[src/rtl/serial_mult_ctrl.sv]
// Bit-serial shift-and-add unsigned multiplier built around a single 1-bit full adder.
// Each of the N iterations spends N cycles on a serial add, then one cycle on a shift.

module adder_1bit (
  input  logic a,
  input  logic b,
  input  logic cin,
  output logic sum,
  output logic cout
);
  assign sum  = a ^ b ^ cin;
  assign cout = (a & b) | (cin & (a ^ b));
endmodule

module serial_mult_ctrl #(
  parameter int N = 4
) (
  input  logic           clk,
  input  logic           rst_n,
  input  logic           start,
  input  logic [N-1:0]   a,
  input  logic [N-1:0]   b,
  output logic           busy,
  output logic           done,
  output logic [2*N-1:0] product
);
  localparam int CW = $clog2(N);
  localparam logic [CW-1:0] LAST = CW'(N - 1);

  typedef enum logic [1:0] {IDLE, ADD, SHIFT, DONE} state_t;

  state_t        state;
  logic [N-1:0]  m_reg;
  logic [N-1:0]  a_reg;
  logic [N-1:0]  q_reg;
  logic          c_reg;
  logic          cy;
  logic [CW-1:0] bcnt;
  logic [CW-1:0] icnt;
  logic          addend;
  logic          fa_sum;
  logic          fa_cout;

  // The addend is forced to zero when the multiplier bit is clear, so latency never depends on data.
  assign addend = q_reg[0] ? m_reg[bcnt] : 1'b0;

  adder_1bit u_fa (
    .a   (a_reg[0]),
    .b   (addend),
    .cin (cy),
    .sum (fa_sum),
    .cout(fa_cout)
  );

  // The accumulator rotates through the adder LSB-first; after N cycles its bits are back in place.
  always_ff @(posedge clk or negedge rst_n) begin
    if (!rst_n) begin
      state   <= IDLE;
      m_reg   <= '0;
      a_reg   <= '0;
      q_reg   <= '0;
      c_reg   <= 1'b0;
      cy      <= 1'b0;
      bcnt    <= '0;
      icnt    <= '0;
      busy    <= 1'b0;
      done    <= 1'b0;
      product <= '0;
    end else begin
      done <= 1'b0;
      case (state)
        IDLE: begin
          if (start) begin
            m_reg <= a;
            q_reg <= b;
            a_reg <= '0;
            c_reg <= 1'b0;
            cy    <= 1'b0;
            bcnt  <= '0;
            icnt  <= '0;
            busy  <= 1'b1;
            state <= ADD;
          end
        end
        ADD: begin
          a_reg <= {fa_sum, a_reg[N-1:1]};
          if (bcnt == LAST) begin
            c_reg <= fa_cout;
            cy    <= 1'b0;
            bcnt  <= '0;
            state <= SHIFT;
          end else begin
            cy   <= fa_cout;
            bcnt <= bcnt + 1'b1;
          end
        end
        SHIFT: begin
          {c_reg, a_reg, q_reg} <= {1'b0, c_reg, a_reg, q_reg[N-1:1]};
          icnt <= icnt + 1'b1;
          if (icnt == LAST) begin
            // Capture the post-shift value so product is already valid while done is high.
            product <= {c_reg, a_reg, q_reg[N-1:1]};
            busy    <= 1'b0;
            done    <= 1'b1;
            state   <= DONE;
          end else begin
            state <= ADD;
          end
        end
        DONE: begin
          state <= IDLE;
        end
        default: begin
          busy  <= 1'b0;
          state <= IDLE;
        end
      endcase
    end
  end

endmodule

[config.mk]
export PLATFORM = asap7
export DESIGN_NAME = serial_mult_ctrl
export DESIGN_NICKNAME = d
export VERILOG_FILES = /design/src/rtl/serial_mult_ctrl.sv
export SDC_FILE = /design/constraint.sdc
export NUM_CORES = 1
export LEC_CHECK = 0
export BUFFER_PORTS_ARGS = -buffer_cell BUFx2_ASAP7_75t_R
export CORE_MARGIN = 3
export CORE_UTILIZATION = 50
export CORNER = BC
export CTS_CLUSTER_DIAMETER = 8
export DETAILED_ROUTE_END_ITERATION = 10
export GPL_ROUTABILITY_DRIVEN = 0
export PLACE_DENSITY_LB_ADDON = 0.15
export SYNTH_ARGS = -nofsm -noshare
export SYNTH_HDL_FRONTEND = slang
export SYNTH_HIERARCHICAL = 1
export SYNTH_MINIMUM_KEEP_SIZE = 0
export SYNTH_SLANG_ARGS = --single-unit
[constraint.sdc]
# times in ps, capacitances in fF
create_clock -name clk -period 250 [get_ports clk]
set_clock_uncertainty 5 [all_clocks]
set_input_delay 12.5 -clock clk [delete_from_list [all_inputs] [get_ports clk]]
set_output_delay 12.5 -clock clk [all_outputs]
set_load 2 [all_outputs]
==> impl_metrics.env, run 1 <==
export IMPL_routedWlPerCell_um=1.639
export IMPL_timing_final_crit_share=0.9268
export IMPL_yosysTopAreaCellShare=0.5132
export IMPL_yosysMostFrequentCell="DFFASRHQNx1"
export IMPL_cp_data_arrival_time_ps=253
export IMPL_portBuffers=20
export IMPL_cp_end_kind="flop"
export IMPL_drt_first_pass_iters=2
export IMPL_die_w_um=12.66
export IMPL_grt_pass1_vias=1478
export IMPL_synthAdderAreaFrac=0.009211
export IMPL_p_leak_uw=0.01265
export IMPL_placed_area_um2=25.94
export IMPL_wl_m2_um=157
export IMPL_viasPerCell=5.901
export IMPL_rows=23
export IMPL_synth_cell_types=26
export IMPL_period_needed_ps=231.7
export IMPL_fin_area_um2=27.45
export IMPL_synthXorXnorAreaFrac=0
export IMPL_start_util=0.5417
export IMPL_wl_m4_um=37
export IMPL_wl_m3_um=215
export IMPL_worstPathMaxFanout=4
export IMPL_ys_seq_elements=30
export IMPL_cp_start_kind="flop"
export IMPL_slew_headroom=0.7037
export IMPL_antenna_left=0
export IMPL_cts_sinks=30
export IMPL_synth_area_leader_cell="DFFASRHQNx1"
export IMPL_synthesis_instances=153
export IMPL_grt_max_degree=31
export IMPL_overflow=0
export IMPL_ys_seq_area_frac=0.5132
export IMPL_finalHoldViolCount=0
export IMPL_die_h_um=12.66
export IMPL_top_layer_used="M5"
export IMPL_slew_violations=0
export IMPL_clock_root_buffer="BUFx2"
export IMPL_finalSetupTns_ps=0
export IMPL_nFillCells=226
export IMPL_cts_tree="done"
export IMPL_vias=1552
export IMPL_cts_hold_buf=9
export IMPL_area_growth_pct=23.88
export IMPL_finalWirelength_um=431
export IMPL_postSynthAreaPerCell_um2=0.1448
export IMPL_cts_max_level=2
export IMPL_synthSimpleGateAreaFrac=0.1559
export IMPL_grtUsageTotal=0.03367
export IMPL_pin_count=21
export IMPL_syn_area_um2=22.16
export IMPL_yosysWarnings=33
export IMPL_top_register="product"
export IMPL_hold_class="in2reg"
export IMPL_cts_resized_gates=0
export IMPL_worst_pin_slew_ps=94.81
export IMPL_rsz0062_at_grt="no"
export IMPL_hpwl_um=320.9
export IMPL_remaining_drc_errors=0
export IMPL_setup_viol=0
export IMPL_worstSetupPathType="reg2reg"
export IMPL_synth_comb_area_leader="compound AO/OA/AOI/OAI gates"
export IMPL_clk_pin_slew_ps=22
export IMPL_cts_made_buffers=5
export IMPL_postCtsSetupRepairBufs=0
export IMPL_yosys_top_cells_count="DFFASRHQNx1, INVx1, OA21x2"
export IMPL_synth_area_leaders="DFFASRHQNx1, OA21x2, AO21x1, NAND2x1, INVx1"
export IMPL_ys_async_sr_fraction=1.000
export IMPL_synth_compound_area_share=0.2303
export IMPL_largest_register_ffs=8
export IMPL_fin_nets=228
export IMPL_power_density_nw_per_um2=34780
export IMPL_status="completed"
export IMPL_drt_iter0_drc=33
export IMPL_yosys_most_used_dff="DFFASRHQNx1"
export IMPL_maxCapViolCount=0
export IMPL_worstSkewPairLatency_ps=38
export IMPL_dieArea_um2=160.2
export IMPL_max_freq_ghz=4.316
export IMPL_core_um2=40.91
export IMPL_clock_path_buffers=2
export IMPL_required_ps=272
export IMPL_grt_pass1_wl_um=714
export IMPL_diodes=0
export IMPL_vdd_drop_max_mv=8.829
export IMPL_drive_gt1_frac=0.3502
[worst max-delay path: stages (launching register included)]
cell and delay, ps:
DFFASRHQNx1 53, INVx1 17, NAND2x1 7, OA211x2 26
OA21x2 20, FAx1 44, INVx3 9, NAND2x1 6
OA211x2 26, NOR2x1 8
[cell type report]
cell class	instances	area [um^2]	share of cell area
tap	46	1.341	0.04886
tie	30	1.312	0.04780
multi-input combinational	88	8.763	0.3192
timing repair buffer	32	2.377	0.08656
clock inverter	1	0.08748	0.003186
inverter	29	1.429	0.05204
clock buffer	7	0.7727	0.02815
sequential	30	11.37	0.4142
[path summary, 6_finish.rpt]
path                       slack (ps)                start  depth (start not counted)                endpoint
setup / recovery                   18  bcnt[1]$_DFFE_PN0P_                          9    a_reg[3]$_DFFE_PN0P_
hold / removal                      1                 b[1]                          4    q_reg[1]$_DFFE_PN0P_
setup reg to reg                   18  bcnt[1]$_DFFE_PN0P_                          9    a_reg[3]$_DFFE_PN0P_
hold reg to reg                    38    c_reg$_DFFE_PN0P_                          1       c_reg$_DFFE_PN0P_
max in group asynchronous         213                rst_n                          3    q_reg[0]$_DFFE_PN0P_
min in group asynchronous           4                rst_n                          3  product[4]$_DFFE_PN0P_
[logic make-up after synthesis]
kind of cell / count (synthesis)
compound gates: 48
simple gates: 39
buf+inv: 34
flops: 30
fa+ha+maj: 1
other cells: 1
[metal layers]
layer / vias up / track usage
M5: 0 / 0.01339
M3: 83 / 0.06640
M1: 592 / -
M4: 22 / 0.01488
M6: 0 / 0
M2: 855 / 0.06930
M7: - / 0
[placed cells by master (no fill, tap or decap), drive strengths merged]
cell type / count
AND2: 1
AND3: 7
AO21: 13
AO22: 1
AOI21: 3
AOI22: 1
BUF: 39
DFFASRHQN: 30
FA: 1
INV: 30
NAND2: 13
NOR2: 11
OA21: 17
OA211: 9
OA22: 1
OAI21: 1
OAI22: 2
OR2: 3
OR3: 2
OR4: 2
TIEHI: 30
[stage by stage]
stage	util	instances	setup slack [ps]	hold WS, ps	total power, uW
floorplan	-	182	19.43	-9.404	740.3
global placement	0.6340	246	24.61	22.55	807.5
detailed placement	0.6340	246	19.98	22.97	817.6
CTS	0.6711	263	17.81	0.03592	958.6
global route	0.6711	263	12.31	0.5034	990.7
finish	0.6711	263	18.29	1.326	954.9
[power breakdown]
group          total, uW  switching (uW)  internal (uW)
registers            357            71.4            285
clock network        140            66.3           74.1
logic                458             232            226
total                955             369            586
Power figures use the tool's default switching activity.
==> inputs of run 2 (changes only) <==
Settings changed: ABC_AREA set to 1.
Clock period 250 ps to 280 ps, I/O delays scaled along.
==> impl_metrics.env, run 2 <==
export IMPL_nFillCells=224
export IMPL_synthesis_instances=145
export IMPL_status="completed"
export IMPL_timing_final_crit_share=0.7866
export IMPL_hpwl_um=289.3
export IMPL_slowest_delay_ps=56
export IMPL_ys_seq_elements=30
export IMPL_mostFrequentLayoutCell="BUFx2"
export IMPL_worstSkewPairLatency_ps=35
export IMPL_worstSetupPathType="reg2reg"
export IMPL_place_ws_ps=64.39
export IMPL_die_w_um=12.62
export IMPL_total_power_uw=689.1
export IMPL_yosys_top_cells_count="DFFASRHQNx1, INVx1, NOR2x1"
export IMPL_cts_max_level=2
export IMPL_wl_m3_um=187
export IMPL_clock_path_buffers=2
export IMPL_slew_violations=0
export IMPL_critPathCapture="a_reg[3]$_DFFE_PN0P_"
export IMPL_finalHoldViolCount=0
export IMPL_cts_tree="done"
export IMPL_ys_async_sr_fraction=1.000
export IMPL_crit_slowest_cell="DFFASRHQNx1"
export IMPL_top_register="product"
export IMPL_synthSimpleGateAreaFrac=0.1703
export IMPL_r2r_start="bcnt[0]$_DFFE_PN0P_"
export IMPL_period_needed_ps=220.3
export IMPL_maxCapViolCount=0
export IMPL_synth_area_leader_cell="DFFASRHQNx1"
export IMPL_ys_seq_area_frac=0.5190
export IMPL_rsz0062_at_grt="no"
export IMPL_portBuffers=20
export IMPL_die_h_um=12.62
export IMPL_vias=1410
export IMPL_fin_nets=230
export IMPL_cp_start_kind="flop"
export IMPL_setup_ws_ps=59.74
export IMPL_drive_gt1_frac=0.2982
export IMPL_worstRegToRegCells=8
export IMPL_syn_area_um2=21.91
export IMPL_drt_iter0_drc=30
export IMPL_r2r_end="a_reg[3]$_DFFE_PN0P_"
export IMPL_required_ps=297
export IMPL_slew_headroom=0.7674
export IMPL_grt_pass1_vias=1344
export IMPL_largest_register_ffs=8
export IMPL_cp_end_kind="flop"
export IMPL_synth_area_leaders="DFFASRHQNx1, NOR2x1, AO21x1, INVx1, AOI21x1"
export IMPL_postCtsSetupRepairBufs=0
export IMPL_synth_compound_area_share=0.2029
export IMPL_p_leak_uw=0.01212
export IMPL_reg2reg_setup_slack_ps=60
export IMPL_cts_made_buffers=5
export IMPL_vdd_drop_max_mv=8.268
export IMPL_yosys_most_used_dff="DFFASRHQNx1"
export IMPL_grtUsageTotal=0.03063
export IMPL_remaining_drc_errors=0
export IMPL_cts_resized_gates=0
export IMPL_rows=23
export IMPL_postSynthAreaPerCell_um2=0.1511
export IMPL_cts_sinks=30
export IMPL_synthXorXnorAreaFrac=0.01464
export IMPL_hold_class="in2reg"
export IMPL_core_um2=40.91
export IMPL_worstPathMaxFanout=5
export IMPL_grt_pass1_wl_um=642
export IMPL_routedWlPerCell_um=1.466
export IMPL_antenna_left=0
export IMPL_finalSetupTns_ps=0
export IMPL_mostFrequentLayoutCells="BUFx2, DFFASRHQNx1, TIEHIx1, INVx1, NOR2x1"
export IMPL_cp_data_arrival_time_ps=237
export IMPL_cp_cell_sequence="INVx1, AOI21x1, OAI21x1, AOI21x1, FAx1, INVx3, AOI22x1, NAND2x1"
export IMPL_synthAdderAreaFrac=0.009315
export IMPL_pin_count=21
export IMPL_synth_cell_types=26
export IMPL_top_layer_used="M5"
export IMPL_startpoint="bcnt[0]$_DFFE_PN0P_"
export IMPL_worst_pin_slew_ps=74.43
export IMPL_drt_first_pass_iters=3
export IMPL_clk_pin_slew_ps=19
export IMPL_clock_root_buffer="BUFx2"
export IMPL_wl_m2_um=146
export IMPL_grt_max_degree=20
export IMPL_viasPerCell=5.341
export IMPL_dieArea_um2=159.3
export IMPL_finalWirelength_um=387
export IMPL_yosysMostFrequentCell="DFFASRHQNx1"
export IMPL_start_util=0.5357
export IMPL_wl_m4_um=33
export IMPL_overflow=0
export IMPL_yosysWarnings=33
export IMPL_path_common_cell="AOI21x1"
export IMPL_area_growth_pct=25.61
export IMPL_max_freq_ghz=4.540
export IMPL_power_density_nw_per_um2=25030
export IMPL_setup_viol=0
export IMPL_diodes=0
export IMPL_synth_comb_area_leader="compound AO/OA/AOI/OAI gates"
export IMPL_yosysTopAreaCellShare=0.5190
[run 2: cell types whose count changed after synthesis, moves of 3 or more]
| cell | before | now |
|---|---|---|
| OA21x2 | 17 | 3 |
| OA211x2 | 9 | 0 |
| OAI21x1 | 1 | 8 |
| NOR2x1 | 11 | 17 |
| AND3x1 | 7 | 2 |
| AOI21x1 | 3 | 8 |
| BUFx2 | 4 | 0 |
| AND2x2 | 1 | 4 |
| AO21x1 | 13 | 16 |
| NAND2x1 | 13 | 10 |
[run 2: through the flow]
stage | util | hold WS (ps) | instance area [um^2] | cells
6_report | 0.6728 | 7.907 | 27.53 | 264
5_1_grt | 0.6728 | 6.603 | 27.53 | 264
4_1_cts | 0.6711 | 0.07524 | 27.45 | 263
3_5_place_dp | 0.6230 | 24.12 | 25.49 | 236
3_3_place_gp | 0.6230 | 23.92 | 25.49 | 236
2_1_floorplan | - | -7.904 | 23.18 | 174
[run 2: worst max-delay path: cells and delay by family, from the launching register on]
family                   cells  cell delay, ps
buffers and inverters        2              36
adder cells (fa/ha/maj)      1              47
AO/OA/AOI/OAI                4              50
AND/OR/NAND/NOR              1              11
flip-flops                   1              56
[run 2: worst min-delay path by stage]
stage                     depth (start not counted)                   end   from
after floorplan                                   0  a_reg[0]$_DFFE_PN0P_  rst_n
after detailed placement                          2  m_reg[1]$_DFFE_PN0P_   a[1]
after global routing                              4  m_reg[3]$_DFFE_PN0P_   a[3]
after CTS                                         3  a_reg[3]$_DFFE_PN0P_  rst_n
after global placement                            2  m_reg[0]$_DFFE_PN0P_   a[0]
final                                             4  m_reg[3]$_DFFE_PN0P_   a[3]
[run 2: cell families after synthesis]
kind of cell               after synthesis
AOI/OAI and AO/OA                       41
and+or+nand+nor                         39
buffers and inverters                   31
DFF                                     30
xor gates and xnor gates                 2
adders and majority gates                1
other                                    1
[run 2: per-layer routing]
layer / vias to the layer above / track usage
M2: 765 / 0.06660
M3: 61 / 0.05644
M5: 0 / 0.01171
M1: 566 / -
M7: - / 0
M4: 18 / 0.01495
M6: 0 / 0
[run 2: timing repair]
item                                   CTS  global route
endpoints found under the hold margin   40             1
setup endpoints to repair                0             0
hold buffers                            20             1
[run 2: layout make-up]
cell class | count | area [um^2] | area share
Clock buffer | 7 | 0.5103 | 0.01854
Inverter | 27 | 1.298 | 0.04714
Multi-Input combinational cell | 83 | 8.704 | 0.3162
Sequential cell | 30 | 11.37 | 0.4131
Tap cell | 46 | 1.341 | 0.04873
Tie cell | 30 | 1.312 | 0.04767
Timing Repair Buffer | 41 | 2.989 | 0.1086
[run 2: where the power goes]
group	leakage [uW]	internal, uW	switching [uW]	total, uW
clock network	0.000304	33.1	50.2	83.3
logic	0.00844	136	189	325
registers	0.00337	216	64.3	281
==> inputs of run 3 (changes only) <==
Clock period 280 ps to 210 ps, I/O delays scaled along.
==> impl_metrics.env, run 3 (synthesis gave the netlist of run 2 again) <==
export IMPL_status="completed"
export IMPL_remaining_drc_errors=0
export IMPL_cts_tree="done"
export IMPL_cp_start_kind="flop"
export IMPL_slew_violations=0
export IMPL_r2r_start="bcnt[1]$_DFFE_PN0P_"
export IMPL_portBuffers=20
export IMPL_mostFrequentLayoutCells="BUFx2, DFFASRHQNx1, TIEHIx1, INVx1, NOR2x1"
export IMPL_cts_made_buffers=5
export IMPL_timing_final_crit_share=0.9605
export IMPL_multi_input_area_um2=8.704
export IMPL_vdd_drop_max_mv=9.995
export IMPL_cp_data_arrival_time_ps=219
export IMPL_rows=23
export IMPL_fin_nets=231
export IMPL_grtUsageTotal=0.03169
export IMPL_power_density_nw_per_um2=33910
export IMPL_clock_root_buffer="BUFx2"
export IMPL_worstPathMaxFanout=3
export IMPL_worst_pin_slew_ps=95.89
export IMPL_top_register="product"
export IMPL_vias=1433
export IMPL_finalHoldViolCount=0
export IMPL_drt_first_pass_iters=4
export IMPL_hold_class="in2reg"
export IMPL_clock_path_buffers=2
export IMPL_largest_register_ffs=8
export IMPL_postCtsSetupRepairBufs=0
export IMPL_pin_count=21
export IMPL_setup_viol=0
export IMPL_rsz0062_at_grt="no"
export IMPL_hpwl_um=307.1
export IMPL_worstSetupPathType="reg2reg"
export IMPL_mostFrequentLayoutCell="BUFx2"
export IMPL_regArea_um2=11.37
export IMPL_overflow=0
export IMPL_period_needed_ps=201.7
export IMPL_core_um2=40.91
export IMPL_grt_max_degree=31
export IMPL_cts_sinks=30
export IMPL_antenna_left=0
export IMPL_nFillCells=222
export IMPL_maxCapViolCount=0
export IMPL_diodes=0
export IMPL_area_growth_pct=26.15
export IMPL_drive_gt1_frac=0.3014
export IMPL_startpoint="bcnt[1]$_DFFE_PN0P_"
export IMPL_dieArea_um2=159.3
export IMPL_total_power_uw=937.4
export IMPL_die_h_um=12.62
export IMPL_start_util=0.5357
export IMPL_grt_pass1_wl_um=664
export IMPL_die_w_um=12.62
export IMPL_max_freq_ghz=4.958
export IMPL_wl_m4_um=30
export IMPL_wl_m3_um=197
export IMPL_wl_m2_um=146
export IMPL_cts_max_level=2
export IMPL_p_leak_uw=0.01226
export IMPL_required_ps=227
export IMPL_hp_start="a[0]"
export IMPL_routedWlPerCell_um=1.498
export IMPL_clk_pin_slew_ps=21
export IMPL_grt_pass1_vias=1438
export IMPL_reg2reg_setup_slack_ps=8
export IMPL_drt_iter0_drc=50
export IMPL_finalSetupTns_ps=0
export IMPL_viasPerCell=5.408
export IMPL_worstSkewPairLatency_ps=36
export IMPL_finalWirelength_um=397
export IMPL_slew_headroom=0.7003
export IMPL_cp_end_kind="flop"
run 3: where the power goes:
group / switching [uW] / internal [uW]
sequential: 80.2 / 289
clock: 69.4 / 44.2
combinational: 263 / 192
total: 412 / 525
run 3: stage by stage:
step	hold slack, ps	setup WS (ps)	utilization	instance area [um^2]	cells
after floorplan	-11.40	3.127	-	23.18	174
after global placement	20.46	16.03	0.6294	25.75	239
after detailed placement	20.72	10.19	0.6294	25.75	239
after CTS	3.124	8.704	0.6757	27.64	265
after global routing	2.250	0.8778	0.6757	27.64	265
final	3.254	8.296	0.6757	27.64	265
run 3: worst paths after layout:
kind,endpoint,cells after the start
setup / recovery,a_reg[3]$_DFFE_PN0P_,8
hold / removal,m_reg[0]$_DFFE_PN0P_,4
setup reg to reg,a_reg[3]$_DFFE_PN0P_,8
hold reg to reg,cy$_DFFE_PN0P_,1
max in group asynchronous,bcnt[0]$_DFFE_PN0P_,3
min in group asynchronous,product[4]$_DFFE_PN0P_,3
run 3: worst max-delay path: stages (launching register included):
cell and delay (ps):
DFFASRHQNx1 51, INVx1 15, AOI21x1 14, OAI21x1 10, AOI21x1 13, FAx1 48, INVx3 10, AOI22x1 10
NAND2x1 11
run 3: final cells by class:
| type | instances | area share |
|---|---|---|
| clock buffers | 7 | 0.01846 |
| inverters | 27 | 0.04694 |
| multi-input cells | 83 | 0.3149 |
| flip-flops and latches | 30 | 0.4114 |
| well taps | 46 | 0.04852 |
| tie cells | 30 | 0.04747 |
| repair buffers | 42 | 0.1123 |
run 3: layer usage:
| metal | part of all wire | GRT usage |
|---|---|---|
| M7 | 0 | 0 |
| M4 | 0.076 | 0.01544 |
| M3 | 0.50 | 0.06201 |
| M6 | 0 | 0 |
| M2 | 0.37 | 0.06345 |
| M5 | 0.058 | 0.01371 |
run 3: repair_timing:
action,in CTS,in global routing
hold buffers,19,0
hold endpoints to repair,41,0
resized for setup,0,0
